[config.mk]
export PLATFORM = ihp-sg13g2
export DESIGN_NAME = pdec_upm_seq
export DESIGN_NICKNAME = d
export VERILOG_FILES = /design/src/rtl/pdec_upm_seq.sv
export SDC_FILE = /design/constraint.sdc
export NUM_CORES = 1
export LEC_CHECK = 0
export BUFFER_PORTS_ARGS = -buffer_cell sg13g2_buf_2
export CAP_MARGIN = 20
export CORE_ASPECT_RATIO = 1.2
export CORE_MARGIN = 20
export CORE_UTILIZATION = 35
export DETAILED_ROUTE_END_ITERATION = 8
export SLEW_MARGIN = 10
export SYNTH_ARGS = -nofsm -noshare
export SYNTH_HDL_FRONTEND = slang
export SYNTH_SLANG_ARGS = --single-unit
[constraint.sdc]
create_clock -name clk -period 1.1 [get_ports clk]
set_clock_uncertainty 0.05 [all_clocks]
set_input_delay 0.11 -clock clk [delete_from_list [all_inputs] [get_ports clk]]
set_output_delay 0.11 -clock clk [all_outputs]
set_load 0.01 [all_outputs]
[src/rtl/pdec_upm_seq.sv]
// Node-command sequencer for the path-metric update unit and the path sorter.
// Optional watchdog enabled by defining PDEC_UPM_WDOG_EN (adds err_timeout).
module pdec_upm_seq #(
   parameter int unsigned NUM_PATH = 8,
   parameter int unsigned WID_BEAT = 4
) (
   input  logic                clk,
   input  logic                rst_n,
   input  logic                frame_start,
   input  logic                cmd_valid,
   output logic                cmd_ready,
   input  logic [2:0]          cmd_jump_type,
   input  logic [WID_BEAT-1:0] cmd_beats,
   input  logic [NUM_PATH-1:0] cmd_path_mask,
   output logic [NUM_PATH-1:0] upm_llr_st,
   output logic [NUM_PATH-1:0] upm_llr_en,
   output logic [1:0]          upm_pm_src_ind,
   input  logic                upm_done,
   output logic                srt_req,
   input  logic                srt_done,
   output logic                seq_done,
`ifdef PDEC_UPM_WDOG_EN
   output logic                seq_busy,
   output logic                err_timeout
`else
   output logic                seq_busy
`endif
);

   typedef enum logic [2:0] {
      S_IDLE, S_START, S_FEED, S_WAIT_UPM, S_SORT_REQ, S_SORT_WAIT, S_DONE
   } state_t;

   state_t              state;
   logic [2:0]          jt_q;
   logic [WID_BEAT-1:0] beats_q;
   logic [NUM_PATH-1:0] mask_q;
   logic [WID_BEAT-1:0] cnt;
   logic                upm_seen;
   logic [1:0]          src_q;
   logic [NUM_PATH-1:0] llr_st_q;
   logic [NUM_PATH-1:0] llr_en_q;
   logic                srt_req_q;
   logic                seq_done_q;
   logic                jt_info;
`ifdef PDEC_UPM_WDOG_EN
   logic [7:0]          wd_cnt;
   logic                err_q;
`endif

   assign jt_info        = (jt_q >= 3'd2) && (jt_q <= 3'd5);
   assign cmd_ready      = (state == S_IDLE);
   assign seq_busy       = (state != S_IDLE);
   assign upm_llr_st     = llr_st_q;
   assign upm_llr_en     = llr_en_q;
   assign upm_pm_src_ind = src_q;
   assign srt_req        = srt_req_q;
   assign seq_done       = seq_done_q;
`ifdef PDEC_UPM_WDOG_EN
   assign err_timeout    = err_q;
`endif

   // Strobes are pulses: cleared every cycle unless the transition below re-arms them.
   always_ff @(posedge clk or negedge rst_n) begin
      if (!rst_n) begin
         state      <= S_IDLE;
         jt_q       <= '0;
         beats_q    <= '0;
         mask_q     <= '0;
         cnt        <= '0;
         upm_seen   <= 1'b0;
         src_q      <= '0;
         llr_st_q   <= '0;
         llr_en_q   <= '0;
         srt_req_q  <= 1'b0;
         seq_done_q <= 1'b0;
`ifdef PDEC_UPM_WDOG_EN
         wd_cnt     <= '0;
         err_q      <= 1'b0;
`endif
      end else begin
         llr_st_q   <= '0;
         llr_en_q   <= '0;
         srt_req_q  <= 1'b0;
         seq_done_q <= 1'b0;
`ifdef PDEC_UPM_WDOG_EN
         wd_cnt     <= '0;
`endif
         case (state)
            S_IDLE: begin
               if (cmd_valid) begin
                  jt_q    <= cmd_jump_type;
                  beats_q <= cmd_beats;
                  mask_q  <= cmd_path_mask;
                  if (cmd_jump_type[2:1] == 2'b11) begin
                     state      <= S_DONE;
                     seq_done_q <= 1'b1;
                  end else begin
                     state    <= S_START;
                     llr_st_q <= cmd_path_mask;
                  end
               end
            end
            S_START: begin
               state    <= S_FEED;
               llr_en_q <= mask_q;
               cnt      <= (beats_q == '0) ? '0 : beats_q - 1'b1;
               if (upm_done) upm_seen <= 1'b1;
            end
            S_FEED: begin
               if (upm_done) upm_seen <= 1'b1;
               if (cnt == '0) begin
                  state <= S_WAIT_UPM;
               end else begin
                  cnt      <= cnt - 1'b1;
                  llr_en_q <= mask_q;
               end
            end
            S_WAIT_UPM: begin
               if (upm_seen || upm_done) begin
                  if (jt_info) begin
                     state     <= S_SORT_REQ;
                     srt_req_q <= 1'b1;
                  end else begin
                     state      <= S_DONE;
                     seq_done_q <= 1'b1;
                  end
`ifdef PDEC_UPM_WDOG_EN
               end else if (wd_cnt == 8'd254) begin
                  err_q      <= 1'b1;
                  state      <= S_DONE;
                  seq_done_q <= 1'b1;
               end else begin
                  wd_cnt <= wd_cnt + 8'd1;
`endif
               end
            end
            S_SORT_REQ: begin
               if (srt_done) begin
                  state      <= S_DONE;
                  seq_done_q <= 1'b1;
               end else begin
                  state <= S_SORT_WAIT;
               end
            end
            S_SORT_WAIT: begin
               if (srt_done) begin
                  state      <= S_DONE;
                  seq_done_q <= 1'b1;
`ifdef PDEC_UPM_WDOG_EN
               end else if (wd_cnt == 8'd254) begin
                  err_q      <= 1'b1;
                  state      <= S_DONE;
                  seq_done_q <= 1'b1;
               end else begin
                  wd_cnt <= wd_cnt + 8'd1;
`endif
               end
            end
            S_DONE: begin
               state    <= S_IDLE;
               upm_seen <= 1'b0;
               if (jt_q[2:1] != 2'b11) src_q <= jt_info ? 2'd2 : 2'd1;
            end
            default: state <= S_IDLE;
         endcase
         // Placed last so a coinciding DONE update loses to frame_start.
         if (frame_start) begin
            src_q <= '0;
`ifdef PDEC_UPM_WDOG_EN
            err_q <= 1'b0;
`endif
         end
      end
   end

endmodule

* Word-level counts from Yosys, hierarchy flattened
Index checks and enable logic that the tools add are counted.
** Operators by class
- $add $sub $neg :: 2
- $lt $le $gt $ge :: 2
- Mux-type cells :: 31
- Eq/ne operators :: 14
- Reduce and logical (&&, ||, !) cells :: 17
** Operators with widths (number)
- $mux W8 :: 4
- $pmux W3 S6 :: 1
- $pmux W8 S2 :: 1
- $mux W3 :: 5
- $mux W2 :: 6
- $ne A2 B2 Y1 const B :: 6
- $eq A3 B3 Y1 const B :: 3
- $mux W1 :: 9
- $logic_not A4 Y1 :: 2
- $mux W4 :: 2
- $pmux W4 S2 :: 1
- $reduce_and A2 Y1 :: 4
- $reduce_bool A2 Y1 :: 4
- $sub A4 B1 Y4 const B :: 2
- $eq A3 B2 Y1 const B :: 2
- $reduce_and A4 Y1 :: 1
- $reduce_or A2 Y1 :: 2
- $eq A3 B1 Y1 const B :: 1
- $ge A3 B2 Y1 const B :: 1
- $le A3 B3 Y1 const B :: 1
- $logic_not A3 Y1 :: 1
- $pmux W1 S3 :: 1
- $reduce_bool A3 Y1 :: 1
- $eq A2 B2 Y1 const B :: 1
- 4 further kinds :: 4
** Storage, ports and cells
- Output and inout bits :: 22
- Word-level logic and storage cells :: 77
- Input port bits :: 21
- Flip-flop bits (word level) :: 43

* Logic depth before layout (Yosys ltp)
Gate-level depths: netlist of the first run.
- Word-level depth :: 6
- Gate-level depth with buffers :: 6
- Gate-level depth less buffers :: 4

* Worst setup path after synthesis of the first run
Ideal clock, no wire load.
- Kind :: reg2reg
- Start point :: register cnt[0]
- End point :: register state[0]
- Cell stages (with the launch flop) :: 5
- Library setup time :: 0.122 ns
- Buffers on the path :: 0
- Arrival time :: 0.826 ns
- Clock period less this slack :: 0.998 ns
- Setup slack :: 0.102 ns
- Data required time :: 0.928 ns
- Cells stage by stage :: dfrbpq_1 or4_1 a221oi_1 or2_1 mux2_1
** Between the ends
- Cells in the longest elaborated chain, start to end :: 3
** Ends and longest elaborated chain
- start: declaration :: line 38 : logic [WID_BEAT-1:0] cnt;
- start signal: assignment :: line 107 : cnt <= (beats_q == '0) ? '0 : beats_q - 1'b1;
- start signal: assignment :: line 115 : cnt <= cnt - 1'b1;
- $logic_not A4 Y1 :: line 112 : if (cnt == '0) begin
- $ne A2 B2 Y1 (no line)
- $reduce_and A4 Y1 (no line)
- end signal: assignment :: line 113 : state <= S_WAIT_UPM;
- end signal: assignment :: line 122 : state <= S_SORT_REQ;
- end signal: assignment :: line 125 : state <= S_DONE;
- end: declaration :: line 34 : state_t state;
No other way between the ends.
A chain may end at the register's enable or synchronous reset.

* Worst setup path after layout of the first run
- Start point :: register cnt[2]
- End point :: register state[0]
The elaborated chain is that of the path after synthesis.

==> impl_metrics.ini, run 1 <==
[status]
outcome = finished clean

[floorplan]
placementRows = 28
die_h_um = 149
start_util = 0.360
fp.coreArea_um2 = 9550
die_w_um = 130
taps = 0
die-area_um2 = 19400
io_pins = 43

[power]
p_leak_nw = 356
ir_drop_v = 0.00918
powerDensity_nw_per_um2 = 1290
power_mw = 5.42

[synth]
avgSynthCellArea_um2 = 20.3
yosysWarningCount = 1
synthesis.area_um2 = 3440
ys_seq_area_frac = 0.598
yosys_register_bits = 42
synth_fp_nets = 190
synth_cells = 169
synth_cell_types = 32

[placed_design]
pre_cts_slack_ns = 0.0587
io_buffers = 41
placed_area_um2 = 3880
hpwl_um = 4510
routabilityCongestion = 0.516
dp.cells = 222

[clock_network]
cts_root_buf = buf_4
cts_inserted_buffers = 9
cts_setup_buffers = 0
insertion_delay_ns = 0.23
cts_max_level = 3
clkTransAtPathRegs_ns = 0.04
cts_sinks = 42
cts_tree = built
max-clock-path-buffers = 2

[global_route]
grt_pass1_vias = 1461
antenna_found_initial = 0
grt_first_pass_wirelength_um = 9300
grt_max_degree = 9
grt-ovfl-total = 0
grtUsageTotal = 0.0447

[detailed_routing]
vias_per_cell = 5.64
antenna_left = 0
drc = 0
finalWirelength_um = 5950
drt-initial-drc-count = 58
avgRoutedWirePerCell_um = 24.1
dr.pass1.iters = 4
vias = 1393

[timing]
period_share = 0.956
finalMaxSlewViolations = 0
whs_ns = 0.0243
rsz0062_at_grt = no
setup_viol = 0
fin_crit_ns = 1.05
hold_viol_final = 0
fmax_ghz = 0.951
fanout_violations = 0
fin_ws_ns = 0.0488
setup-tns-final_ns = 0
tightest_slew_ns = 0.208
max_slew_margin = 0.917

[setup_path]
cp-end-kind = register
worst_ep_required_time_ns = 1.16
arrival_ns = 1.11
criticalPathCategory = register to register
start_kind = register
r2r_setup_slack_ns = 0.05
critPathMaxFanout = 4

[cells_and_area]
nFillCells = 585
nets = 264
multi_input_area_um2 = 1230
utilization = 0.441
diodes = 0
stdcell_area_um2 = 4210
drive_gt1_frac = 0.267
regArea_um2 = 2060
area_delta_synth_final_pct = 22.5
fin_cells = 247

[flow_run]
drv_cap = 0

[worst_hold_path]
hp-class = primary input to register
==> cells in the final DEF, fill, tap and decap left out, drive strengths merged <==
cell,netlist,layout
nand3b,1,1
or2,3,3
nor2,10,10
a21o,2,2
a21oi,6,6
and2,22,22
nor2b,6,6
and4,1,1
a221oi,4,4
a22oi,4,4
nand3,5,5
nand4,2,2
o21ai,5,5
nand2,6,6
nor3,6,6
buf,7,69
xor2,1,1
inv,9,15
mux2,16,16
nand2b,4,4
nor4,3,3
or4,2,2
dfrbpq,42,42
dlygate4sd3,0,10
or3,2,2
==> state kept, by name, indices dropped and copies added (netlist names) <==
signal and count:
beats_q 4, upm_seen 1, cnt 4, upm_llr_en 8
srt_req 1, mask_q 8, upm_llr_st 8, upm_pm_src_ind 2
jt_q 2, seq_done 1, state 3
==> cell type report <==
type / count / area share
flip-flops and latches: 42 / 0.489
multi-input cells: 111 / 0.293
repair buffers: 70 / 0.168
clock buffers: 9 / 0.0310
inverters: 9 / 0.0116
clock inverters: 6 / 0.00776
==> critical path: stages (launching register included) <==
cell,delay [ns]
dfrbpq_1,0.20
or4_1,0.24
a221oi_1,0.15
or2_1,0.13
mux2_1,0.16
==> power breakdown <==
| group | internal (mW) | switching (mW) |
|---|---|---|
| sequential | 2.91 | 0.257 |
| combinational | 0.851 | 0.752 |
| clock | 0.316 | 0.334 |
| total | 4.08 | 1.34 |
==> cells by family after synthesis <==
| family | synth area share |
|---|---|
| compound gates | 0.0675 |
| xor+xnor | 0.00422 |
| simple gates | 0.202 |
| mux | 0.0844 |
| flops | 0.598 |
| buf+inv | 0.0433 |
==> cells in the mapped netlist (all sizes together) <==
cell,number,area share
a21o,2,0.0074
a21oi,6,0.017
a221oi,4,0.017
a22oi,4,0.013
and2,22,0.058
and4,1,0.0042
buf,7,0.029
dfrbpq,42,0.60
inv,9,0.014
mux2,16,0.084
nand2,6,0.014
nand2b,4,0.011
nand3,5,0.013
nand3b,1,0.0037
nand4,2,0.0063
nor2,10,0.023
nor2b,6,0.018
nor3,6,0.018
nor4,3,0.0095
o21ai,5,0.013
or2,3,0.0079
or3,2,0.0074
or4,2,0.0084
xor2,1,0.0042
==> per-layer routing <==
layer / wire, um / up-vias / GRT usage
Metal5: 0 / - / 0
Metal4: 38 / 0 / 0
Metal3: 2310 / 12 / 0.0606
Metal2: 3600 / 612 / 0.128
Metal1: - / 769 / -
==> what timing repair did <==
action | 4_1_cts | 5_1_grt
setup endpoints to repair | 0 | 4
endpoints found under the hold margin | 10 | 1
resized for setup | 0 | 2
hold buffers | 9 | 1
==> final timing paths <==
kind	startpoint	to	cells past startpoint
worst max-delay path	cnt[2]$_DFFE_PN0P_	state[0]$_DFFE_PN0P_	4
worst min-delay path	cmd_beats[2]	beats_q[2]$_DFFE_PN0P_	2
min in group asynchronous	rst_n	state[1]$_DFFE_PN0P_	1
max in group asynchronous	rst_n	upm_llr_st[5]$_DFF_PN0_	3
worst max register to register	cnt[2]$_DFFE_PN0P_	state[0]$_DFFE_PN0P_	4
worst min register to register	mask_q[3]$_DFFE_PN0P_	upm_llr_en[3]$_DFF_PN0_	1
(Power assumes the default switching activity.)
==> run 2, diff against run 1 <==
- ABC_AREA: unset -> 1
- CORE_UTILIZATION: 35 -> 54
- PLACE_DENSITY: unset -> 0.81
- SETUP_SLACK_MARGIN: unset -> 0.1
==> impl_metrics.ini, run 2 <==
[status]
outcome = finished clean

[global_route]
grt-ovfl-total = 0
antenna_found_initial = 0
grt_pass1_vias = 1393
grt_first_pass_wirelength_um = 8270
grtUsageTotal = 0.0558
grt_max_degree = 9

[cells_and_area]
drive_gt1_frac = 0.313
area_delta_synth_final_pct = 31.0
diodes = 0
layout_commonest_cell = buf_2
mostFrequentLayoutCells = buf_2 (43), dfrbpq_1 (37), inv_1 (32), buf_1 (28), nor2_1 (26)
stdcell_area_um2 = 4370
nets = 308

[setup_path]
start_kind = register
critPathMaxFanout = 5
cp-end-kind = register
arrival_ns = 1.02
criticalPathCategory = register to register
worst_ep_required_time_ns = 1.16

[floorplan]
placementRows = 22
start_util = 0.562
die_w_um = 112
die-area_um2 = 14100
taps = 0
die_h_um = 126
fp.coreArea_um2 = 5950
io_pins = 43

[power]
powerDensity_nw_per_um2 = 1270
ir_drop_v = 0.0294
sequentialPowerShare = 0.558
switching_power_mw = 1.44
p_clk_frac = 0.116
p_comb_frac = 0.327
switching_share = 0.260
p_leak_nw = 132
p_int_mw = 4.10

[clock_network]
max-clock-path-buffers = 2
cts_inserted_buffers = 9
cts_sinks = 42
cts_max_level = 3
clkTransAtPathRegs_ns = 0.04
cts_root_buf = buf_4
cts_tree = built
insertion_delay_ns = 0.22

[placed_design]
routabilityCongestion = 0.507
hpwl_um = 4020
pre_cts_slack_ns = 0.0925
placed_area_um2 = 3820
io_buffers = 41

[timing]
fmax_ghz = 1.04
setup_viol = 0
setup-tns-final_ns = 0
fin_crit_ns = 0.965
finalMaxSlewViolations = 0
hold_viol_final = 0
fin_ws_ns = 0.135
period_share = 0.877
tightest_slew_ns = 0.208
fanout_violations = 0
max_slew_margin = 0.917
rsz0062_at_grt = yes

[synth]
yosys_most_used_dff = dfrbpq_1
synth_cell_types = 20
synth_commonest_cells = dfrbpq_1 (42), nor2_1 (35), nand2_1 (28)
yosys_register_bits = 42
yosysMostFrequentCell = dfrbpq_1
synth_area_leaders = dfrbpq_1 (62%), nor2_1 (7.6%), nand2_1 (6.1%), o21ai_1 (4.3%), inv_1 (4.2%)
synth_top_area_cell = dfrbpq_1
synth_fp_nets = 215
ys_seq_area_frac = 0.616
yosysWarningCount = 1
yosysTopAreaCellShare = 0.616
synth_cells = 194
avgSynthCellArea_um2 = 17.2
synthesis.area_um2 = 3340

[detailed_routing]
highest_layer = Metal4
vias_per_cell = 5.07
avgRoutedWirePerCell_um = 19.4
finalWirelength_um = 5650
wl_metal3_um = 2370
antenna_left = 0
dr.pass1.iters = 4
dr_wl_metal4_um = 54
vias = 1474
drt-initial-drc-count = 38
drc = 0
wl_metal2_um = 3220

[flow_run]
drv_cap = 0

[worst_hold_path]
hp-class = primary input to register
## run 2: repair_timing
item | 4_1_cts | 5_1_grt
resized for setup | 3 | 22
setup endpoints to repair | 19 | 31
setup buffers | 3 | 15
hold buffers | 7 | 2
pin swaps | 2 | 7
endpoints found under the hold margin | 7 | 2
gates cloned | 0 | 0
## run 2: power by group through the flow
stage | logic, mW | clock network [mW] | registers [mW]
2_1_floorplan | 0.934 | 0 | 3.13
3_3_place_gp | 1.43 | 0 | 3.11
3_5_place_dp | 1.46 | 0 | 3.13
4_1_cts | 1.51 | 0.660 | 3.10
5_1_grt | 2.01 | 0.715 | 3.13
6_report | 1.81 | 0.641 | 3.09
## run 2: logic make-up (layout without fill, tap and decap cells)
logic type / count (synthesis) / after routing / synth area share
compound gates: 21 / 21 / 0.0581
xor+xnor: 1 / 1 / 0.00435
buf+inv: 30 / 127 / 0.0619
flops: 42 / 42 / 0.616
mux: 5 / 5 / 0.0299
simple gates: 95 / 95 / 0.230
## run 2: stage by stage
step,cells,utilization,total power [mW],hold WS (ns)
floorplan,194,-,4.06,0.146
finish,291,0.736,5.55,0.0198
global placement,249,0.642,4.53,0.211
global route,291,0.736,5.86,0.00143
detailed placement,249,0.642,4.58,0.214
CTS,274,0.695,5.27,0.0000605
## run 2: layout make-up
type	instances	area (um2)
Timing Repair Buffer	84	847
Sequential cell	42	2070
Clock inverter	6	32.7
Clock buffer	9	131
Inverter	28	160
Multi-Input combinational cell	122	1140
Fill cell	269	1570
## run 2: critical path: stages (launching register included)
cell and delay, ns:
dfrbpq_2 0.21, nor2_2 0.08, nand2_2 0.08, nor2_2 0.08
buf_1 0.15, mux2_2 0.20
## run 2: worst paths after layout
path | slack (ns) | from | cells past startpoint | endpoint
worst max-delay path | 0.14 | state[1]$_DFFE_PN0P_ | 5 | beats_q[2]$_DFFE_PN0P_
worst min-delay path | 0.02 | upm_done | 3 | upm_seen$_DFFE_PN0P_
worst max register to register | 0.14 | state[1]$_DFFE_PN0P_ | 5 | beats_q[2]$_DFFE_PN0P_
worst min register to register | 0.23 | mask_q[0]$_DFFE_PN0P_ | 2 | upm_llr_en[0]$_DFF_PN0_
max in group asynchronous | 0.58 | rst_n | 3 | beats_q[2]$_DFFE_PN0P_
min in group asynchronous | 0.08 | rst_n | 1 | mask_q[1]$_DFFE_PN0P_
## run 2: per-layer routing
| metal | up-vias | GRT usage |
|---|---|---|
| Metal2 | 618 | 0.144 |
| Metal1 | 840 | - |
| Metal3 | 16 | 0.0866 |
| Metal5 | - | 0 |
| Metal4 | 0 | 0 |
==> run 3, diff against run 2 <==
- CELL_PAD_IN_SITES_DETAIL_PLACEMENT: unset -> 1
- CELL_PAD_IN_SITES_GLOBAL_PLACEMENT: unset -> 2
- CORE_UTILIZATION: 54 -> 35
- PLACE_DENSITY: 0.81 -> unset
- PLACE_DENSITY_LB_ADDON: unset -> 0.1
==> impl_metrics.ini, run 3 (synthesis results as in run 2) <==
[floorplan]
die_w_um = 129
start_util = 0.369
placementRows = 27
taps = 0
io_pins = 43
fp.coreArea_um2 = 9060
die-area_um2 = 19000
die_h_um = 147

[cells_and_area]
drive_gt1_frac = 0.325
area_delta_synth_final_pct = 32.2
stdcell_area_um2 = 4420
nets = 306
mostFrequentLayoutCells = buf_2 (45), dfrbpq_1 (37), nor2_1 (31), inv_1 (30), nand2_1 (24)
layout_commonest_cell = buf_2
diodes = 0
nFillCells = 629

[clock_network]
cts_inserted_buffers = 9
cts_max_level = 3
max-clock-path-buffers = 2
cts_root_buf = buf_4
cts_sinks = 42
insertion_delay_ns = 0.23
clkTransAtPathRegs_ns = 0.04
cts_tree = built

[setup_path]
cp_top_family = simple AND/OR/NAND/NOR gates
worst_r2r_path_depth = 6
r2r_setup_slack_ns = 0.09
path_cells = nor2_2 -> nand2_2 -> nor2_2 -> buf_8 -> buf_1 -> mux2_2
cpMaxStageDelayCell = dfrbpq_2
worst_ep_required_time_ns = 1.16
crit_cells = 6
arrival_ns = 1.07
crit_path_max_incr_delay_ns = 0.21
critPathMostFrequentCell = nor2_2
worst-path-buf-inv = 2
criticalPathCategory = register to register
critPathMaxFanout = 5
start_kind = register
cp-end-kind = register

[worst_hold_path]
hp-class = primary input to register
holdPathStages = 3

[timing]
rsz0062_at_grt = yes
max_slew_margin = 0.922
setup-tns-final_ns = 0
hold_viol_final = 0
fanout_violations = 0
tightest_slew_ns = 0.196
fin_ws_ns = 0.0931
whs_ns = 0.0231
fin_crit_ns = 1.01
setup_viol = 0
finalMaxSlewViolations = 0
fmax_ghz = 0.993
period_share = 0.915

[detailed_routing]
antenna_left = 0
drt-initial-drc-count = 43
drc = 0
dr.pass1.iters = 4
vias_per_cell = 5.18
avgRoutedWirePerCell_um = 23.1
finalWirelength_um = 6690
vias = 1496

[global_route]
grt_pass1_vias = 1614
grt_first_pass_wirelength_um = 10100
grtUsageTotal = 0.0490
grt_max_degree = 9
antenna_found_initial = 0
grt-ovfl-total = 0

[placed_design]
routabilityCongestion = 0.484
pre_cts_slack_ns = 0.0757
io_buffers = 41
hpwl_um = 5080
placed_area_um2 = 3860

[power]
ir_drop_v = 0.0108
p_leak_nw = 292
powerDensity_nw_per_um2 = 1270

[flow_run]
drv_cap = 0

[status]
outcome = finished clean
-- run 3: cell count changes in the layout (fill, tap and decap cells not counted), moves of 2 or more --
cell    delta
buf_8      +7
buf_1     -10
nor2_1     +5
nor2_2     -5
inv_2      +2
inv_1      -2
buf_2      +2
-- run 3: what timing repair did --
item / CTS / global route
pin swaps: 4 / 9
setup buffers: 7 / 10
endpoints found under the hold margin: 9 / 1
hold buffers: 8 / 1
endpoints found under the setup margin: 22 / 36
gates resized for setup: 1 / 24
-- run 3: worst min-delay path, delay by kind of cell --
kind	cells	cell delay (ns)
buffers and inverters	1	0.06
AND/OR/NAND/NOR	1	0.04
AO/OA/AOI/OAI	1	0.05
-- run 3: per-layer routing --
metal,up-vias,wire length [um],GRT usage
Metal1,835,-,-
Metal2,651,3950,0.130
Metal3,10,2680,0.0711
Metal4,0,57,0.000726
Metal5,-,0,0
-- run 3: per-stage QoR --
stage                     power [mW]  std cells   util
after floorplan                 4.06        194      -
after global placement          4.61        248  0.426
after detailed placement        4.69        248  0.426
after CTS                       5.44        278  0.465
after global routing            5.95        289  0.487
final                           5.62        289  0.487
-- run 3: final timing paths --
check	startpoint	endpoint
min in group asynchronous	rst_n	state[0]$_DFFE_PN0P_
max in group asynchronous	rst_n	upm_llr_st[3]$_DFF_PN0_
hold / removal	upm_done	upm_seen$_DFFE_PN0P_
hold reg to reg	mask_q[1]$_DFFE_PN0P_	upm_llr_en[1]$_DFF_PN0_
setup reg to reg	state[0]$_DFFE_PN0P_	jt_q[2]$_DFFE_PN0P_
setup / recovery	state[0]$_DFFE_PN0P_	jt_q[2]$_DFFE_PN0P_
-- run 3: power breakdown --
part	total (mW)	switching (mW)	internal [mW]
Combinational	1.86	0.953	0.908
Sequential	3.10	0.191	2.91
Clock	0.655	0.338	0.317
-- run 3: cell type report --
type	instances	area (um2)	share of cell area
clock buffer	9	131	0.0296
clock inverter	6	32.7	0.00740
inverter	28	163	0.0370
multi-input combinational	122	1110	0.251
sequential	42	2070	0.468
timing repair buffer	82	913	0.207
